==> src/rtl/matrix_op_defs_pkg.sv <==
// Shared matrix-operator definitions: BRAM geometry, writer FSM states and
// the block metadata header packing.
package matrix_op_defs_pkg;

    localparam int MATRIX_DATA_WIDTH     = 32;
    localparam int MATRIX_ADDR_WIDTH     = 11;
    localparam int MATRIX_BLOCK_SIZE     = 256;
    localparam int MATRIX_METADATA_WORDS = 3;

    typedef enum logic [3:0] {
        IDLE,
        CHECK,
        META0,
        META1,
        META2,
        STREAM,
        FILL,
        DONE,
        ERR
    } matrix_writer_state_e;

    // Header word 0 of every block: rows in the top byte, cols below, low half reserved.
    function automatic logic [MATRIX_DATA_WIDTH-1:0] pack_matrix_header(
        input logic [7:0] rows,
        input logic [7:0] cols
    );
        return {rows, cols, 16'h0000};
    endfunction

endpackage

==> src/rtl/matrix_block_writer.sv <==
// Commits one operator result (metadata header + row-major payload) into its
// matrix BRAM block. Optional tail clearing via MATRIX_WRITER_ZERO_FILL_EN.
module matrix_block_writer
    import matrix_op_defs_pkg::*;
#(
    parameter int DATA_WIDTH = MATRIX_DATA_WIDTH,
    parameter int ADDR_WIDTH = MATRIX_ADDR_WIDTH,
    parameter int BLOCK_SIZE = MATRIX_BLOCK_SIZE,
    parameter int META_WORDS = MATRIX_METADATA_WORDS
) (
    input  logic                  clk,
    input  logic                  rst_n,
    input  logic                  write_request,
    output logic                  write_ready,
    input  logic [2:0]            matrix_id,
    input  logic [7:0]            actual_rows,
    input  logic [7:0]            actual_cols,
    input  logic [7:0]            matrix_name [0:7],
    input  logic [DATA_WIDTH-1:0] data_in,
    input  logic                  data_valid,
    output logic                  writer_ready,
    output logic                  write_done,
    output logic                  write_error,
    output logic                  bram_we,
    output logic [ADDR_WIDTH-1:0] bram_addr,
    output logic [DATA_WIDTH-1:0] bram_wdata,
    output matrix_writer_state_e  state_dbg
);

    // Handshakes: a request is taken on any clock where write_request and
    // write_ready are both high; a payload beat is taken on any clock where
    // data_valid and writer_ready are both high. Nothing is queued otherwise.

    matrix_writer_state_e  state_q;
    logic [7:0]            rows_q;
    logic [7:0]            cols_q;
    logic [63:0]           name_q;
    logic [ADDR_WIDTH-1:0] base_q;
    logic [15:0]           words_q;
    logic [15:0]           idx_q;

    logic                  oversize;
    logic                  last_beat;
    logic [ADDR_WIDTH-1:0] elem_addr;
    matrix_writer_state_e  after_payload;

    assign oversize  = (32'(words_q) + 32'(META_WORDS)) > 32'(BLOCK_SIZE);
    assign last_beat = (idx_q + 16'd1) == words_q;
    assign elem_addr = base_q + ADDR_WIDTH'(META_WORDS) + ADDR_WIDTH'(idx_q);

`ifdef MATRIX_WRITER_ZERO_FILL_EN
    logic block_full;
    logic fill_last;

    // idx_q keeps counting past the payload so FILL reuses the element address path.
    assign block_full    = (32'(words_q) + 32'(META_WORDS)) == 32'(BLOCK_SIZE);
    assign fill_last     = (32'(idx_q) + 32'(META_WORDS) + 32'd1) >= 32'(BLOCK_SIZE);
    assign after_payload = block_full ? DONE : FILL;
`else
    assign after_payload = DONE;
`endif

    assign write_ready  = (state_q == IDLE);
    assign writer_ready = (state_q == STREAM);
    assign state_dbg    = state_q;

    always_ff @(posedge clk or negedge rst_n) begin
        if (!rst_n) begin
            state_q     <= IDLE;
            rows_q      <= '0;
            cols_q      <= '0;
            name_q      <= '0;
            base_q      <= '0;
            words_q     <= '0;
            idx_q       <= '0;
            write_done  <= 1'b0;
            write_error <= 1'b0;
            bram_we     <= 1'b0;
            bram_addr   <= '0;
            bram_wdata  <= '0;
        end else begin
            write_done  <= 1'b0;
            write_error <= 1'b0;
            bram_we     <= 1'b0;
            case (state_q)
                IDLE: begin
                    if (write_request) begin
                        rows_q  <= actual_rows;
                        cols_q  <= actual_cols;
                        name_q  <= {matrix_name[0], matrix_name[1], matrix_name[2], matrix_name[3],
                                    matrix_name[4], matrix_name[5], matrix_name[6], matrix_name[7]};
                        base_q  <= ADDR_WIDTH'(matrix_id) * ADDR_WIDTH'(BLOCK_SIZE);
                        words_q <= 16'(actual_rows) * 16'(actual_cols);
                        idx_q   <= '0;
                        state_q <= CHECK;
                    end
                end
                CHECK: begin
                    if (oversize) begin
                        write_done  <= 1'b1;
                        write_error <= 1'b1;
                        state_q     <= ERR;
                    end else begin
                        state_q <= META0;
                    end
                end
                ERR: state_q <= IDLE;
                META0: begin
                    bram_we    <= 1'b1;
                    bram_addr  <= base_q;
                    bram_wdata <= DATA_WIDTH'(pack_matrix_header(rows_q, cols_q));
                    state_q    <= META1;
                end
                META1: begin
                    bram_we    <= 1'b1;
                    bram_addr  <= base_q + ADDR_WIDTH'(1);
                    bram_wdata <= DATA_WIDTH'(name_q[63:32]);
                    state_q    <= META2;
                end
                META2: begin
                    bram_we    <= 1'b1;
                    bram_addr  <= base_q + ADDR_WIDTH'(2);
                    bram_wdata <= DATA_WIDTH'(name_q[31:0]);
                    if (words_q != 16'd0) begin
                        state_q <= STREAM;
                    end else begin
                        state_q    <= after_payload;
                        write_done <= (after_payload == DONE);
                    end
                end
                STREAM: begin
                    if (data_valid) begin
                        bram_we    <= 1'b1;
                        bram_addr  <= elem_addr;
                        bram_wdata <= data_in;
                        idx_q      <= idx_q + 16'd1;
                        if (last_beat) begin
                            state_q    <= after_payload;
                            write_done <= (after_payload == DONE);
                        end
                    end
                end
`ifdef MATRIX_WRITER_ZERO_FILL_EN
                FILL: begin
                    bram_we    <= 1'b1;
                    bram_addr  <= elem_addr;
                    bram_wdata <= '0;
                    idx_q      <= idx_q + 16'd1;
                    if (fill_last) begin
                        write_done <= 1'b1;
                        state_q    <= DONE;
                    end
                end
`endif
                DONE:    state_q <= IDLE;
                default: state_q <= IDLE;
            endcase
        end
    end

endmodule

==> config.mk <==
export PLATFORM = ihp-sg13g2
export DESIGN_NAME = matrix_block_writer
export DESIGN_NICKNAME = d
export VERILOG_FILES = /design/src/rtl/matrix_op_defs_pkg.sv /design/src/rtl/matrix_block_writer.sv
export SDC_FILE = /design/constraint.sdc
export NUM_CORES = 1
export LEC_CHECK = 0
export BUFFER_PORTS_ARGS = -buffer_cell sg13g2_buf_1
export CAP_MARGIN = 0
export CORE_MARGIN = 25
export CORE_UTILIZATION = 58
export DETAILED_ROUTE_END_ITERATION = 7
export PLACE_DENSITY = 0.79
export SYNTH_ARGS = -nofsm -noshare
export SYNTH_HDL_FRONTEND = slang
export SYNTH_SLANG_ARGS = --single-unit
==> constraint.sdc <==
create_clock -name clk -period 3.5 [get_ports clk]
set_clock_uncertainty 0.15 [all_clocks]
set_input_delay 0.7 -clock clk [delete_from_list [all_inputs] [get_ports clk]]
set_output_delay 0.7 -clock clk [all_outputs]
set_load 0.005 [all_outputs]
### Yosys cells after proc, flatten, opt, wreduce, memory -nomap -nowiden

Cells that the tools add are included.

| cells by class | value |
|---|---|
| add/sub/neg operators | 6 |
| reductions and logical operators | 9 |
| multiply operators | 1 |
| magnitude comparators | 1 |
| equality and inequality tests | 9 |
| mux-type cells | 21 |

Operators with widths:

| kind | count |
|---|---|
| one-hot mux 32 bit (4 select lines) | 1 |
| one-hot mux 11 bit (4 select lines) | 1 |
| two-way mux 16 bit | 2 |
| two-way mux 32 bit | 1 |
| one-hot mux 16 bit (2 select lines) | 1 |
| one-hot mux 4 bit (6 select lines) | 1 |
| adder 11 x 2 -> 11 bit, second input constant | 2 |
| adder 16 x 2 -> 17 bit, second input constant | 1 |
| > comparator 17 x 9 -> 1 bit, second input constant | 1 |
| adder 16 x 1 -> 16 bit, second input constant | 1 |
| == test 16 bit | 1 |
| multiplier 8 x 8 -> 16 bit | 1 |
| two-way mux 4 bit | 4 |
| nonzero test 16 bit | 1 |
| adder 11 x 1 -> 11 bit, second input constant | 1 |
| adder 11 bit | 1 |
| two-way mux 11 bit | 1 |
| == test 4 x 2 -> 1 bit, second input constant | 2 |
| == test 4 x 3 -> 1 bit, second input constant | 2 |
| two-way mux 1 bit | 6 |
| AND reduction 3 bit | 2 |
| == test 4 x 1 -> 1 bit, second input constant | 1 |
| logical NOT 4 bit | 1 |
| inequality test 2 bit, second input constant | 2 |
| other kinds (8) | 9 |

| storage, ports and cells | value |
|---|---|
| logic and storage cells | 59 |
| output and inout bits | 52 |
| register bits | 165 |
| bits of input ports | 119 |

### Longest topological paths before layout

Gate-level depths: netlist of run 1.

| depth | value |
|---|---|
| depth in word-level cells | 5 |
| mapped depth | 19 |
| gate-level depth less buffers | 16 |

### Least setup slack after synthesis of run 1

No wires, ideal clock.

| timing | value |
|---|---|
| path kind | in2reg |
| from | in actual_rows[0] |
| to | reg words_q[13] |
| buffers on the path | 3 |
| setup time | 120 ps |
| arrival | 2751 ps |
| stages on the path | 18 |
| path slack | 479 ps |
| required time | 3230 ps |
| cell sequence | buf_4 -> and2_1 -> buf_4 -> nor2b_1 -> xnor2_1 -> xnor2_1 -> xor2_1 -> nand2_2 -> o21ai_1 -> a21oi_2 -> a221oi_1 -> a221oi_1 -> buf_4 -> a21o_1 -> a21o_1 -> and2_1 -> or4_1 -> nand3_1 |

| on the way | value |
|---|---|
| longest elaborated chain between the ends | 1 |

Ends and longest elaborated chain:

| what | RTL line | RTL |
|---|---|---|
| from (decl) | matrix_block_writer.sv:16 | `input logic [7:0] actual_rows,` |
| multiplier 8 x 8 -> 16 bit | matrix_block_writer.sv:93 | `words_q <= 16'(actual_rows) * 16'(actual_cols);` |
| to (signal assigned) | matrix_block_writer.sv:93 |  |
| to (decl) | matrix_block_writer.sv:39 | `logic [15:0] words_q;` |

No other way between the ends.
A chain may end at the register's enable or synchronous reset.

### Worst setup path after layout of run 1

| timing | value |
|---|---|
| from | in actual_rows[3] |
| to | reg words_q[14] |

The elaborated chain is that of the path after synthesis.

==> Implementation_results.wiki, run 1 <==
{| class="wikitable"
! Metric !! Value
|-
| Status || complete, but fails checks
|-
| Violations in the final reports || max-fanout violations
|-
| Reported net switching power || approximately 1.1 mW
|-
| Endpoint of the lowest-slack register-to-register path || state_dbg[1]
|-
| Wire per inst || 28.59 um
|-
| Number of distinct library cells after synthesis || 34
|-
| Detailed-route wire length || between 40000 and 50000 um
|-
| Total routing resource utilization after global routing || 10.14%
|-
| DRT antenna net count || 0
|-
| Clock Latency Late Sink || 0.37 ns
|-
| Worst Setup Path Type || in2reg
|-
| Path category of the worst min-delay check || reg2reg
|-
| Diode insertion count for antenna repair || 0
|-
| Relative max-transition margin || between 80% and 90%
|-
| I/O Pins || 171
|-
| Post-Route Setup TNS || 0 ns
|-
| Net Sw Frac || between 20% and 30%
|-
| Routed via count || between 9000 and 10000
|-
| CP Cell Sequence || buf_1 > nand2_2 > xnor2_1 > xnor2_1 > xnor2_1 > nand2_1 > a221oi_1 > xor2_1 > a21oi_2 > a221oi_1 > a221oi_1 > a21o_1 > a21o_1 > nand3_1 > o21ai_1 > xor2_1 > o21ai_1
|-
| Post-CTS clock slew at the launch and capture registers of the worst setup and hold paths || approximately 0.030 ns
|-
| Routed Metal3 length || around 19000 um
|-
| H-Tree Depth || 5
|-
| Area enclosed by the die boundary || approximately 53000 um2
|-
| Share of power burned in registers || between 40% and 50%
|-
| Primary flip-flop cell chosen by synthesis mapping || sg13g2_dfrbpq_1
|-
| Required time at the endpoint of the critical path || between 3 and 4 ns
|-
| Sink count of the clock tree || between 150 and 200
|-
| Final worst path period need || ~3.0 ns
|-
| Power per cell area || about 250 nW/um2
|-
| Relative area change from synthesis to final layout || 14.79%
|-
| Hold violation count in the final report || 0
|-
| DP Wirelength || about 32000 um
|-
| First-pass GRT wire length || between 60000 and 70000 um
|-
| Arrival time at the worst endpoint || 3.11 ns
|-
| Clock network power share || between 30% and 40%
|-
| Number of warning messages in the yosys log || 1
|-
| Port-buffer cells || 170
|-
| Number of cells produced by synthesis || around 1200
|-
| Biggest area consumer among synthesized cells || sg13g2_dfrbpq_1
|-
| Final period util || between 80% and 90%
|-
| GR Overflow Total || 0
|-
| Std-Cell Rows || 47
|-
| Detailed-routed wire length on Metal4 || around 1300 um
|-
| F_max || ~0.33 GHz
|-
| Filler cells || roughly 1500
|-
| Routed length on Metal2 || 20960 um
|-
| Number of max-fanout violations in the final report || 1
|-
| Most used cells in the layout excluding fill and tap cells || sg13g2_buf_1 (287), sg13g2_dfrbpq_1 (165), sg13g2_nor2_1 (123), sg13g2_nand2_1 (121)
|-
| TritonCTS clock tree || built
|-
| Part of the power in combinational logic || between 10% and 20%
|-
| Width of the die || roughly 230 um
|-
| Launching element type of the critical path || input port
|-
| Number of well-tap cells placed || 0
|-
| Launch point of the worst hold path || bram_addr[5]
|-
| Nets || ~1600
|-
| Unrepaired setup endpoints after global routing || false
|-
| Routability Congestion || between 0.5 and 0.6
|-
| Leakage component of the power || slightly below 800 nW
|-
| Storage element area || between 8000 and 9000 um2
|-
| Mean instance size in the synthesized netlist || approximately 16 um2
|-
| Drt via density || 6.433
|-
| Design internal power || 4.309 mW
|-
| Worst Reg2Reg Path Length in Cells || 14
|-
| CORE AREA || about 32000 um2
|-
| Post-CTS repair timing setup buffer count || 0
|-
| Pwr Total || around 5.4 mW
|-
| Cell types occupying the most area after synthesis || sg13g2_dfrbpq_1 (43%), sg13g2_mux2_1 (9.6%), sg13g2_xnor2_1 (6.3%)
|-
| Most common cell after layout, fill and taps aside || sg13g2_buf_1
|-
| Cell type of the slowest stage on the worst timing path || sg13g2_xnor2_1
|-
| Initial core utilization || between 50% and 60%
|-
| Worst r2r src || idx_q[2]
|-
| Total DRC errors in the routed layout || 0
|-
| Delay of the slowest critical-path stage || approximately 0.25 ns
|-
| Worst hold stages || 2
|-
| Critical path peak fanout || 8
|-
| Post-detailed-placement cell area || between 20000 and 25000 um2
|-
| Proportion of layout cells with a drive suffix above 1 || between 4 and 5%
|-
| Hold bufs inserted after CTS || 0
|-
| MaxCap Viol Count || 0
|-
| Total of cells resized after clock tree synthesis || 0
|-
| Endpoint of the worst hold path || bram_addr[5]
|-
| Via count of the first global-routing pass || 9149
|-
| Largest net degree at the start of global routing || 17
|-
| Post-synthesis instance area || 18850 um2
|-
| Post-Synthesis Net Count || between 1000 and 1500
|-
| Die height || 230.3 um
|-
| First-pass detailed-route iteration total || 7
|-
| Clock tree buffer depth || 3
|-
| Share of synthesized area occupied by flip-flops and latches || roughly 43%
|-
| Fraction of synthesized cell area taken by the top area cell type || between 40 and 50%
|-
| Reg2Reg Setup Slack || ~0.76 ns
|-
| Peak VDD IR || roughly 4.9 mV
|-
| CTS Root Cell || sg13g2_buf_8
|-
| Worst Setup End Kind || register
|-
| Combined area of the multi-input logic cells || just under 10000 um2
|-
| TritonCTS Buffers || between 40 and 50
|-
| Count of state elements after synthesis || around 170
|-
| Final setup violation count || 0
|-
| Antenna violations before repair || 0
|-
| Post-route cell area || roughly 22000 um2
|-
| Starting DRC count in detailed routing || roughly 600
|-
| Final number of max-transition violations || 0
|-
| Slew at the pin closest to its max-slew limit || between 0.3 and 0.4 ns
|}
## routing by layer
layer,share of wire (%),up-vias,GRT usage (%)
Metal2,51,4325,25.10
Metal5,0.027,-,0
Metal4,3.2,4,0.05848
Metal1,-,4724,-
Metal3,46,236,16.32
## sequential cells by signal (all words and copies together), names as in the netlist
| signal | count |
|---|---|
| write_error | 1 |
| idx_q | 16 |
| bram_wdata | 32 |
| base_q | 3 |
| rows_q | 8 |
| cols_q | 8 |
| state_dbg | 4 |
| write_done | 1 |
| name_q | 64 |
| words_q | 16 |
| bram_addr | 11 |
| bram_we | 1 |
## how the worst max path moves through the flow
stage | slack, ns | endpoint | from
after floorplan | 0.48 | words_q[13] | actual_rows[0]
after global placement | 0.20 | words_q[14] | actual_cols[3]
after detailed placement | 0.11 | words_q[11] | actual_cols[4]
after CTS | 0.49 | words_q[11] | actual_cols[4]
after global routing | 0.23 | words_q[14] | actual_cols[3]
final | 0.48 | words_q[14] | actual_rows[3]
## power groups by stage
stage | sequential, mW | combinational, mW | clock [mW]
final | 2.64 | 0.803 | 1.98
after global routing | 2.65 | 0.889 | 2.06
after CTS | 2.64 | 0.799 | 1.98
after detailed placement | 2.66 | 0.794 | 0
after global placement | 2.66 | 0.770 | 0
after floorplan | 2.65 | 0.600 | 0
## through the flow
step           hold slack, ns  instances  worst slack (ns)  utilization (%)
2_1_floorplan          0.1130       1195            0.4794                -
3_3_place_gp           0.1355       1390            0.2009            63.03
3_5_place_dp           0.1363       1390            0.1149            63.03
4_1_cts                0.1435       1444            0.4923            67.83
5_1_grt                0.1521       1444            0.2274            67.83
6_report               0.1395       1444            0.4794            67.83
## Yosys cell counts (all sizes together) (3+ instances only)
library cell	n
a221oi	30
nor4	6
a22oi	32
a21o	17
a21oi	93
xnor2	82
or3	3
nand3b	4
nor3	17
nand3	21
mux2	100
dfrbpq	165
and4	4
and3	7
and2	29
o21ai	100
inv	29
xor2	36
nor2b	33
buf	99
nand2	126
nand2b	16
or2	10
nand4	10
nor2	124
## cells by family (layout without fill, tap and decap cells)
| kind of cell | Yosys count | in the layout | synth area share, % |
|---|---|---|---|
| flip-flops | 165 | 165 | 42.89 |
| buffers and inverters | 128 | 377 | 5.594 |
| AND/OR/NAND/NOR | 412 | 412 | 18.18 |
| multiplexers | 100 | 100 | 9.628 |
| AO/OA/AOI/OAI | 272 | 272 | 14.62 |
| XOR/XNOR | 118 | 118 | 9.089 |
## critical path, delay by kind of cell
kind / cells / cell delay, ns
AO/OA/AOI/OAI: 8 / 1.10
XOR/XNOR: 5 / 0.84
AND/OR/NAND/NOR: 3 / 0.32
buffers and inverters: 1 / 0.18
## area by class of cell
type                       count  area share [%]
multi-input combinational    902           44.88
sequential                   165           37.36
clock buffer                  49           6.953
timing repair buffer         294           9.947
inverter                      29          0.7297
clock inverter                 5          0.1258
No activity file was read; power rests on OpenSTA's default activity.
==> run 2: changes to the inputs <==
--- a/config.mk
+++ b/config.mk
@@ -10,7 +10,7 @@
 export CORE_MARGIN = 25
 export CORE_UTILIZATION = 58
 export DETAILED_ROUTE_END_ITERATION = 7
-export PLACE_DENSITY = 0.79
+export PLACE_DENSITY = 0.91
 export SYNTH_ARGS = -nofsm -noshare
 export SYNTH_HDL_FRONTEND = slang
 export SYNTH_SLANG_ARGS = --single-unit
==> Implementation_results.wiki, run 2 (same netlist as run 1, synthesis figures left out) <==
{| class="wikitable"
! Metric !! Value
|-
| Width of the die || 230.3 um (unchanged)
|-
| Most common cell after layout, fill and taps aside || sg13g2_buf_1 (unchanged)
|-
| F_max || 0.3251 GHz (was 0.3311 GHz)
|-
| Total of cells resized after clock tree synthesis || 0 (unchanged)
|-
| Least setup slack across all paths after layout || 0.4236 ns (was 0.4794 ns)
|-
| Slew at the pin closest to its max-slew limit || 0.3870 ns (was 0.3375 ns)
|-
| GR Overflow Total || 0 (unchanged)
|-
| Proportion of layout cells with a drive suffix above 1 || 4.221% (was 4.432%)
|-
| Arrival time at the worst endpoint || 3.17 ns (was 3.11 ns)
|-
| Clock tree buffer depth || 3 (unchanged)
|-
| Design internal power || 4.308 mW (was 4.309 mW)
|-
| Routed via count || 10200 (was 9289)
|-
| Post-route cell area || 21630 um2 (about the same)
|-
| Diode insertion count for antenna repair || 0 (unchanged)
|-
| Via count of the first global-routing pass || 9720 (was 9149)
|-
| MaxCap Viol Count || 0 (unchanged)
|-
| Post-CTS repair timing setup buffer count || 0 (unchanged)
|-
| Flip-flop count of the largest register, all copies and words added || 64 (unchanged)
|-
| Reported net switching power || 1.179 mW (was 1.115 mW)
|-
| Power per cell area || 253.7 nW/um2 (was 250.8 nW/um2)
|-
| Area enclosed by the die boundary || 53020 um2 (unchanged)
|-
| Hold bufs inserted after CTS || 0 (unchanged)
|-
| H-Tree Depth || 5 (unchanged)
|-
| Storage element area || 8083 um2 (unchanged)
|-
| Final period util || 87.90% (was 86.30%)
|-
| Worst Setup End Kind || register (unchanged)
|-
| Std-Cell Rows || 47 (unchanged)
|-
| Clock Latency Late Sink || 0.37 ns (about the same)
|-
| Peak VDD IR || 5.899 mV (was 4.941 mV)
|-
| Relative max-transition margin || 84.57% (was 86.54%)
|-
| Starting DRC count in detailed routing || 950 (was 601)
|-
| Detailed-route wire length || 48100 um (was 41290 um)
|-
| Number of max-fanout violations in the final report || 1 (unchanged)
|-
| Status || complete, but fails checks (unchanged)
|-
| Launching element type of the critical path || input port (unchanged)
|-
| Post-Route Setup TNS || 0 ns (unchanged)
|-
| Final worst path period need || 3.076 ns (was 3.021 ns)
|-
| Required time at the endpoint of the critical path || 3.59 ns (about the same)
|-
| Die height || 230.3 um (unchanged)
|-
| Part of the power in combinational logic || 15.0% (was 14.8%)
|-
| TritonCTS clock tree || built (unchanged)
|-
| Largest net degree at the start of global routing || 17 (unchanged)
|-
| Worst Setup Path Type || in2reg (unchanged)
|-
| Leakage component of the power || 809.1 nW (was 784.9 nW)
|-
| Sink count of the clock tree || 165 (unchanged)
|-
| I/O Pins || 171 (unchanged)
|-
| Largest registers || name_q (64), bram_wdata (32) (unchanged)
|-
| Wire per inst || 33.28 um (was 28.59 um)
|-
| Violations in the final reports || max-fanout violations (unchanged)
|-
| CORE AREA || 31890 um2 (unchanged)
|-
| Post-CTS clock slew at the launch and capture registers of the worst setup and hold paths || 0.03 ns (about the same)
|-
| DP Wirelength || 34040 um (was 32130 um)
|-
| Path category of the worst min-delay check || reg2reg (unchanged)
|-
| Port-buffer cells || 170 (unchanged)
|-
| Reg with most FFs || name_q (unchanged)
|-
| Clock network power share || 36.7% (was 36.4%)
|-
| Unrepaired setup endpoints after global routing || false (unchanged)
|-
| Total DRC errors in the routed layout || 0 (unchanged)
|-
| Share of power burned in registers || 48.3% (was 48.8%)
|-
| Worst setup slack after placement || 0.1037 ns (was 0.1149 ns)
|-
| Initial core utilization || 59.09% (unchanged)
|-
| First-pass GRT wire length || 71880 um (was 62560 um)
|-
| First-pass detailed-route iteration total || 5 (was 7)
|-
| Most used cells in the layout excluding fill and tap cells || sg13g2_buf_1 (291), sg13g2_dfrbpq_1 (165), sg13g2_nor2_1 (123), sg13g2_nand2_1 (121) (was sg13g2_buf_1 (287), sg13g2_dfrbpq_1 (165), sg13g2_nor2_1 (123), sg13g2_nand2_1 (121))
|-
| Hold violation count in the final report || 0 (unchanged)
|-
| Routability Congestion || 0.5704 (was 0.5621)
|-
| Net Sw Frac || 21.48% (was 20.56%)
|-
| DRT antenna net count || 0 (unchanged)
|-
| Final setup violation count || 0 (unchanged)
|-
| CTS Root Cell || sg13g2_buf_8 (unchanged)
|-
| Total routing resource utilization after global routing || 11.85% (was 10.14%)
|-
| Antenna violations before repair || 0 (unchanged)
|-
| TritonCTS Buffers || 49 (unchanged)
|-
| Reg2Reg Setup Slack || 0.77 ns (was 0.76 ns)
|-
| Core occupancy in the finished layout || 67.82% (was 67.83%)
|-
| Combined area of the multi-input logic cells || 9709 um2 (unchanged)
|-
| Nets || 1561 (was 1560)
|-
| Post-detailed-placement cell area || 20100 um2 (about the same)
|-
| Filler cells || 1355 (was 1483)
|-
| Post-route worst hold slack || 0.1449 ns (was 0.1395 ns)
|-
| Final number of max-transition violations || 0 (unchanged)
|-
| Relative area change from synthesis to final layout || 14.77% (was 14.79%)
|-
| Drt via density || 7.060 (was 6.433)
|-
| Number of well-tap cells placed || 0 (unchanged)
|-
| Critical path peak fanout || 8 (unchanged)
|}
==> run 2: cell count changes in the layout (fill, tap and decap cells not counted) <==
cell,delta
sg13g2_buf_4,-1
sg13g2_buf_2,-2
sg13g2_buf_1,+4
==> run 2: path summary, 6_finish.rpt <==
check | from | endpoint | cells past startpoint
worst max register to register | idx_q[2] | state_dbg[1] | 14
worst max-delay path | actual_rows[3] | words_q[14] | 18
worst min-delay path | rows_q[3] | rows_q[3] | 2
max in group asynchronous | rst_n | name_q[36] | 5
min in group asynchronous | rst_n | name_q[21] | 1
worst min register to register | rows_q[3] | rows_q[3] | 2
==> run 2: power groups by stage <==
stage | Clock (mW) | Combinational [mW] | Sequential [mW]
after CTS | 2.00 | 0.812 | 2.65
final | 2.01 | 0.823 | 2.65
after global placement | 0 | 0.761 | 2.66
after floorplan | 0 | 0.600 | 2.65
after global routing | 2.09 | 0.902 | 2.65
after detailed placement | 0 | 0.793 | 2.66
==> run 2: final cells by class <==
class / count / area share (%)
sequential: 165 / 37.37
timing repair buffer: 295 / 9.932
clock inverter: 5 / 0.1258
inverter: 29 / 0.7298
multi-input combinational: 902 / 44.89
clock buffer: 49 / 6.954
==> run 2: layer usage <==
layer | global-route usage [%] | vias up | wire, um
Metal3 | 16.80 | 666 | 19780
Metal5 | 0.1126 | - | 183
Metal1 | - | 4722 | -
Metal2 | 31.35 | 4794 | 23750
Metal4 | 0.8438 | 20 | 4380
==> run 2: through the flow <==
step           power [mW]  instances
2_1_floorplan       3.254       1195
3_3_place_gp        3.422       1391
3_5_place_dp        3.458       1391
4_1_cts             5.459       1445
5_1_grt             5.642       1445
6_report            5.488       1445
==> run 2: worst max-delay path, cell delays in order <==
cell             delay [ns]
sg13g2_buf_1           0.09
sg13g2_buf_1           0.19
sg13g2_nand2_1         0.14
sg13g2_and2_1          0.11
sg13g2_o21ai_1         0.13
sg13g2_xnor2_1         0.13
sg13g2_xnor2_1         0.16
sg13g2_xnor2_1         0.13
sg13g2_xnor2_1         0.19
sg13g2_xnor2_1         0.18
sg13g2_nand2_1         0.10
sg13g2_a221oi_1        0.23
sg13g2_a21o_1          0.13
sg13g2_a21o_1          0.11
sg13g2_nand3_1         0.11
sg13g2_o21ai_1         0.13
sg13g2_xor2_1          0.13
sg13g2_o21ai_1         0.06
==> run 3: changes to the inputs <==
--- a/config.mk
+++ b/config.mk
@@ -11,6 +11,7 @@
 export CORE_UTILIZATION = 58
 export DETAILED_ROUTE_END_ITERATION = 7
 export PLACE_DENSITY = 0.91
+export RECOVER_POWER = 100
 export SYNTH_ARGS = -nofsm -noshare
 export SYNTH_HDL_FRONTEND = slang
 export SYNTH_SLANG_ARGS = --single-unit
==> constraint.sdc (replaced) <==
create_clock -name clk -period 3.3 [get_ports clk]
set_clock_uncertainty 0.15 [all_clocks]
set_input_delay 0.66 -clock clk [delete_from_list [all_inputs] [get_ports clk]]
set_output_delay 0.66 -clock clk [all_outputs]
set_load 0.005 [all_outputs]
==> Implementation_results.wiki, run 3 (same netlist as run 1, synthesis figures left out) <==
{| class="wikitable"
! Metric !! Value
|-
| Std-Cell Rows || 47 (unchanged)
|-
| Total DRC errors in the routed layout || 0 (unchanged)
|-
| Detailed-routed wire length on Metal4 || 5358 um (was 4380 um)
|-
| Largest net degree at the start of global routing || 17 (unchanged)
|-
| MaxCap Viol Count || 0 (unchanged)
|-
| Leakage component of the power || 801.8 nW (was 809.1 nW)
|-
| Final cell count without fillers || 1455 (was 1445)
|-
| Final period util || 91.16%
|-
| Sink count of the clock tree || 165 (unchanged)
|-
| Most used cells in the layout excluding fill and tap cells || sg13g2_buf_1 (301), sg13g2_dfrbpq_1 (165), sg13g2_nor2_1 (124), sg13g2_nand2_1 (122) (was sg13g2_buf_1 (291), sg13g2_dfrbpq_1 (165), sg13g2_nor2_1 (123), sg13g2_nand2_1 (121))
|-
| Clock tree buffer depth || 3 (unchanged)
|-
| Clock Latency Late Sink || 0.37 ns (about the same)
|-
| Initial core utilization || 59.09% (unchanged)
|-
| Most common cell after layout, fill and taps aside || sg13g2_buf_1 (unchanged)
|-
| Starting DRC count in detailed routing || 1036 (was 950)
|-
| Antenna violations before repair || 0 (unchanged)
|-
| Flip-flop count of the largest register, all copies and words added || 64 (unchanged)
|-
| Share of power burned in registers || 48.2% (was 48.3%)
|-
| Post-CTS clock slew at the launch and capture registers of the worst setup and hold paths || 0.03 ns (about the same)
|-
| Relative max-transition margin || 80.98% (was 84.57%)
|-
| Violations in the final reports || max-fanout violations (unchanged)
|-
| Peak VDD IR || 4.143 mV (was 5.899 mV)
|-
| Launching element type of the critical path || input port (unchanged)
|-
| Final number of max-transition violations || 0 (unchanged)
|-
| Power per cell area || 268.6 nW/um2 (was 253.7 nW/um2)
|-
| Routed Metal3 length || 19820 um (was 19780 um)
|-
| Worst r2r src || idx_q[2] (unchanged)
|-
| Total placed cells including tap cells || 1401 (was 1391)
|-
| Critical path peak fanout || 8 (unchanged)
|-
| Final worst path period need || roughly 3 ns
|-
| Post-CTS repair timing setup buffer count || 0 (unchanged)
|-
| Routed length on Metal2 || 24070 um (was 23750 um)
|-
| CTS Root Cell || sg13g2_buf_8 (unchanged)
|-
| Storage element area || 8083 um2 (unchanged)
|-
| Arrival time at the worst endpoint || 3.11 ns (was 3.17 ns)
|-
| Design internal power || 4.572 mW (was 4.308 mW)
|-
| Status || complete, but fails checks (unchanged)
|-
| DRT antenna net count || 0 (unchanged)
|-
| TritonCTS Buffers || 49 (unchanged)
|-
| CORE AREA || 31890 um2 (unchanged)
|-
| Proportion of layout cells with a drive suffix above 1 || 3.986% (was 4.221%)
|-
| TritonCTS clock tree || built (unchanged)
|-
| Wire per inst || 33.98 um (was 33.28 um)
|-
| Filler cells || 1388 (was 1355)
|-
| Relative area change from synthesis to final layout || 15.16% (was 14.77%)
|-
| GR Overflow Total || 0 (unchanged)
|-
| Total routing resource utilization after global routing || 12.09% (was 11.85%)
|-
| I/O Pins || 171 (unchanged)
|-
| Required time at the endpoint of the critical path || 3.40 ns (was 3.59 ns)
|-
| Number of max-fanout violations in the final report || 1 (unchanged)
|-
| Reg2Reg Setup Slack || 0.37 ns (was 0.77 ns)
|-
| Worst Setup End Kind || register (unchanged)
|-
| Diode insertion count for antenna repair || 0 (unchanged)
|-
| Net Sw Frac || 21.55% (was 21.48%)
|-
| Worst Reg2Reg Path Length in Cells || 14 (unchanged)
|-
| Area enclosed by the die boundary || 53020 um2 (unchanged)
|-
| Reg with most FFs || name_q (unchanged)
|-
| Unrepaired setup endpoints after global routing || false (unchanged)
|-
| Number of well-tap cells placed || 0 (unchanged)
|-
| First element of the critical path || actual_cols[3] (was actual_rows[3])
|-
| Drt via density || 7.171 (was 7.060)
|-
| Nets || 1571 (was 1561)
|-
| Port-buffer cells || 170 (unchanged)
|-
| Clock network power share || 36.7% (about the same)
|-
| Die height || 230.3 um (unchanged)
|-
| Endpoint of the worst hold path || bram_addr[6] (was rows_q[3])
|-
| Largest registers || name_q (64), bram_wdata (32) (unchanged)
|-
| Worst Setup Path Type || in2reg (unchanged)
|-
| Detailed-route wire length || 49440 um (was 48100 um)
|-
| Part of the power in combinational logic || 15.1% (was 15.0%)
|-
| Routability Congestion || 0.5721 (was 0.5704)
|-
| H-Tree Depth || 5 (unchanged)
|-
| Endpoint of the lowest-slack register-to-register path || state_dbg[1] (unchanged)
|-
| F_max || between 0.3 and 0.4 GHz
|-
| Reported net switching power || 1.257 mW (was 1.179 mW)
|-
| Worst hold stages || 2 (unchanged)
|-
| First-pass detailed-route iteration total || 6 (was 5)
|-
| Routed via count || 10430 (was 10200)
|-
| Total of cells resized after clock tree synthesis || 0 (unchanged)
|-
| Hold violation count in the final report || 0 (unchanged)
|-
| Post-Route Setup TNS || 0 ns (unchanged)
|-
| Launch point of the worst hold path || bram_addr[6] (was rows_q[3])
|-
| Slew at the pin closest to its max-slew limit || 0.4770 ns (was 0.3870 ns)
|-
| Width of the die || 230.3 um (unchanged)
|-
| First-pass GRT wire length || 72870 um (was 71880 um)
|-
| Hold bufs inserted after CTS || 0 (unchanged)
|-
| DP Wirelength || 34430 um (was 34040 um)
|-
| Path category of the worst min-delay check || reg2reg (unchanged)
|-
| Combined area of the multi-input logic cells || 9696 um2 (was 9709 um2)
|-
| Via count of the first global-routing pass || 9762 (was 9720)
|-
| Final setup violation count || 0 (unchanged)
|}
-- run 3: worst max path at each step --
stage                        to  slack (ns)
floorplan           words_q[13]        0.32
global placement    words_q[13]        0.08
detailed placement  words_q[14]       -0.02
CTS                 words_q[14]        0.38
global route        words_q[14]        0.09
finish              words_q[14]        0.29
-- run 3: cell type report --
class	instances	share of cell area [%]
clock buffers	49	6.930
clock inverters	5	0.1254
inverters	29	0.7273
multi-input cells	902	44.67
flip-flops and latches	165	37.24
repair buffers	305	10.30
-- run 3: routing by layer --
layer   GRT usage (%)  vias up  part of all wire, %
Metal4          1.846       36                   11
Metal2          31.60     4893                   49
Metal3          16.71      764                   40
Metal1              -     4741                    -
Metal5        0.05301        -                 0.38
-- run 3: critical path, cell delays in order --
cell and delay [ns]:
sg13g2_buf_1 0.16, sg13g2_buf_1 0.18, sg13g2_nand2_1 0.13, sg13g2_xnor2_1 0.21, sg13g2_a21oi_1 0.20, sg13g2_xor2_1 0.16, sg13g2_nand2_1 0.11, sg13g2_o21ai_1 0.09
sg13g2_a21oi_1 0.19, sg13g2_o21ai_1 0.12, sg13g2_a221oi_1 0.22, sg13g2_a21o_1 0.12, sg13g2_a21o_1 0.11, sg13g2_nand3_1 0.11, sg13g2_o21ai_1 0.13, sg13g2_xor2_1 0.13
sg13g2_o21ai_1 0.06
-- run 3: through the flow --
stage / cell area, um2 / power (mW) / setup WS, ns / hold slack (ns) / utilization [%]
6_report: 21700 / 5.829 / 0.2918 / 0.1436 / 68.05
5_1_grt: 21700 / 5.983 / 0.08938 / 0.1617 / 68.05
4_1_cts: 21740 / 5.808 / 0.3844 / 0.1447 / 68.15
3_5_place_dp: 20210 / 3.677 / -0.01830 / 0.1286 / 63.35
3_3_place_gp: 20210 / 3.635 / 0.07503 / 0.1278 / 63.35
2_1_floorplan: 18850 / 3.451 / 0.3194 / 0.1130 / -
-- run 3: power groups by stage --
stage          clock (mW)  sequential [mW]  combinational (mW)
2_1_floorplan           0             2.81               0.637
3_3_place_gp            0             2.82               0.813
3_5_place_dp            0             2.83               0.851
4_1_cts              2.13             2.81               0.873
5_1_grt              2.21             2.81               0.961
6_report             2.14             2.81               0.881
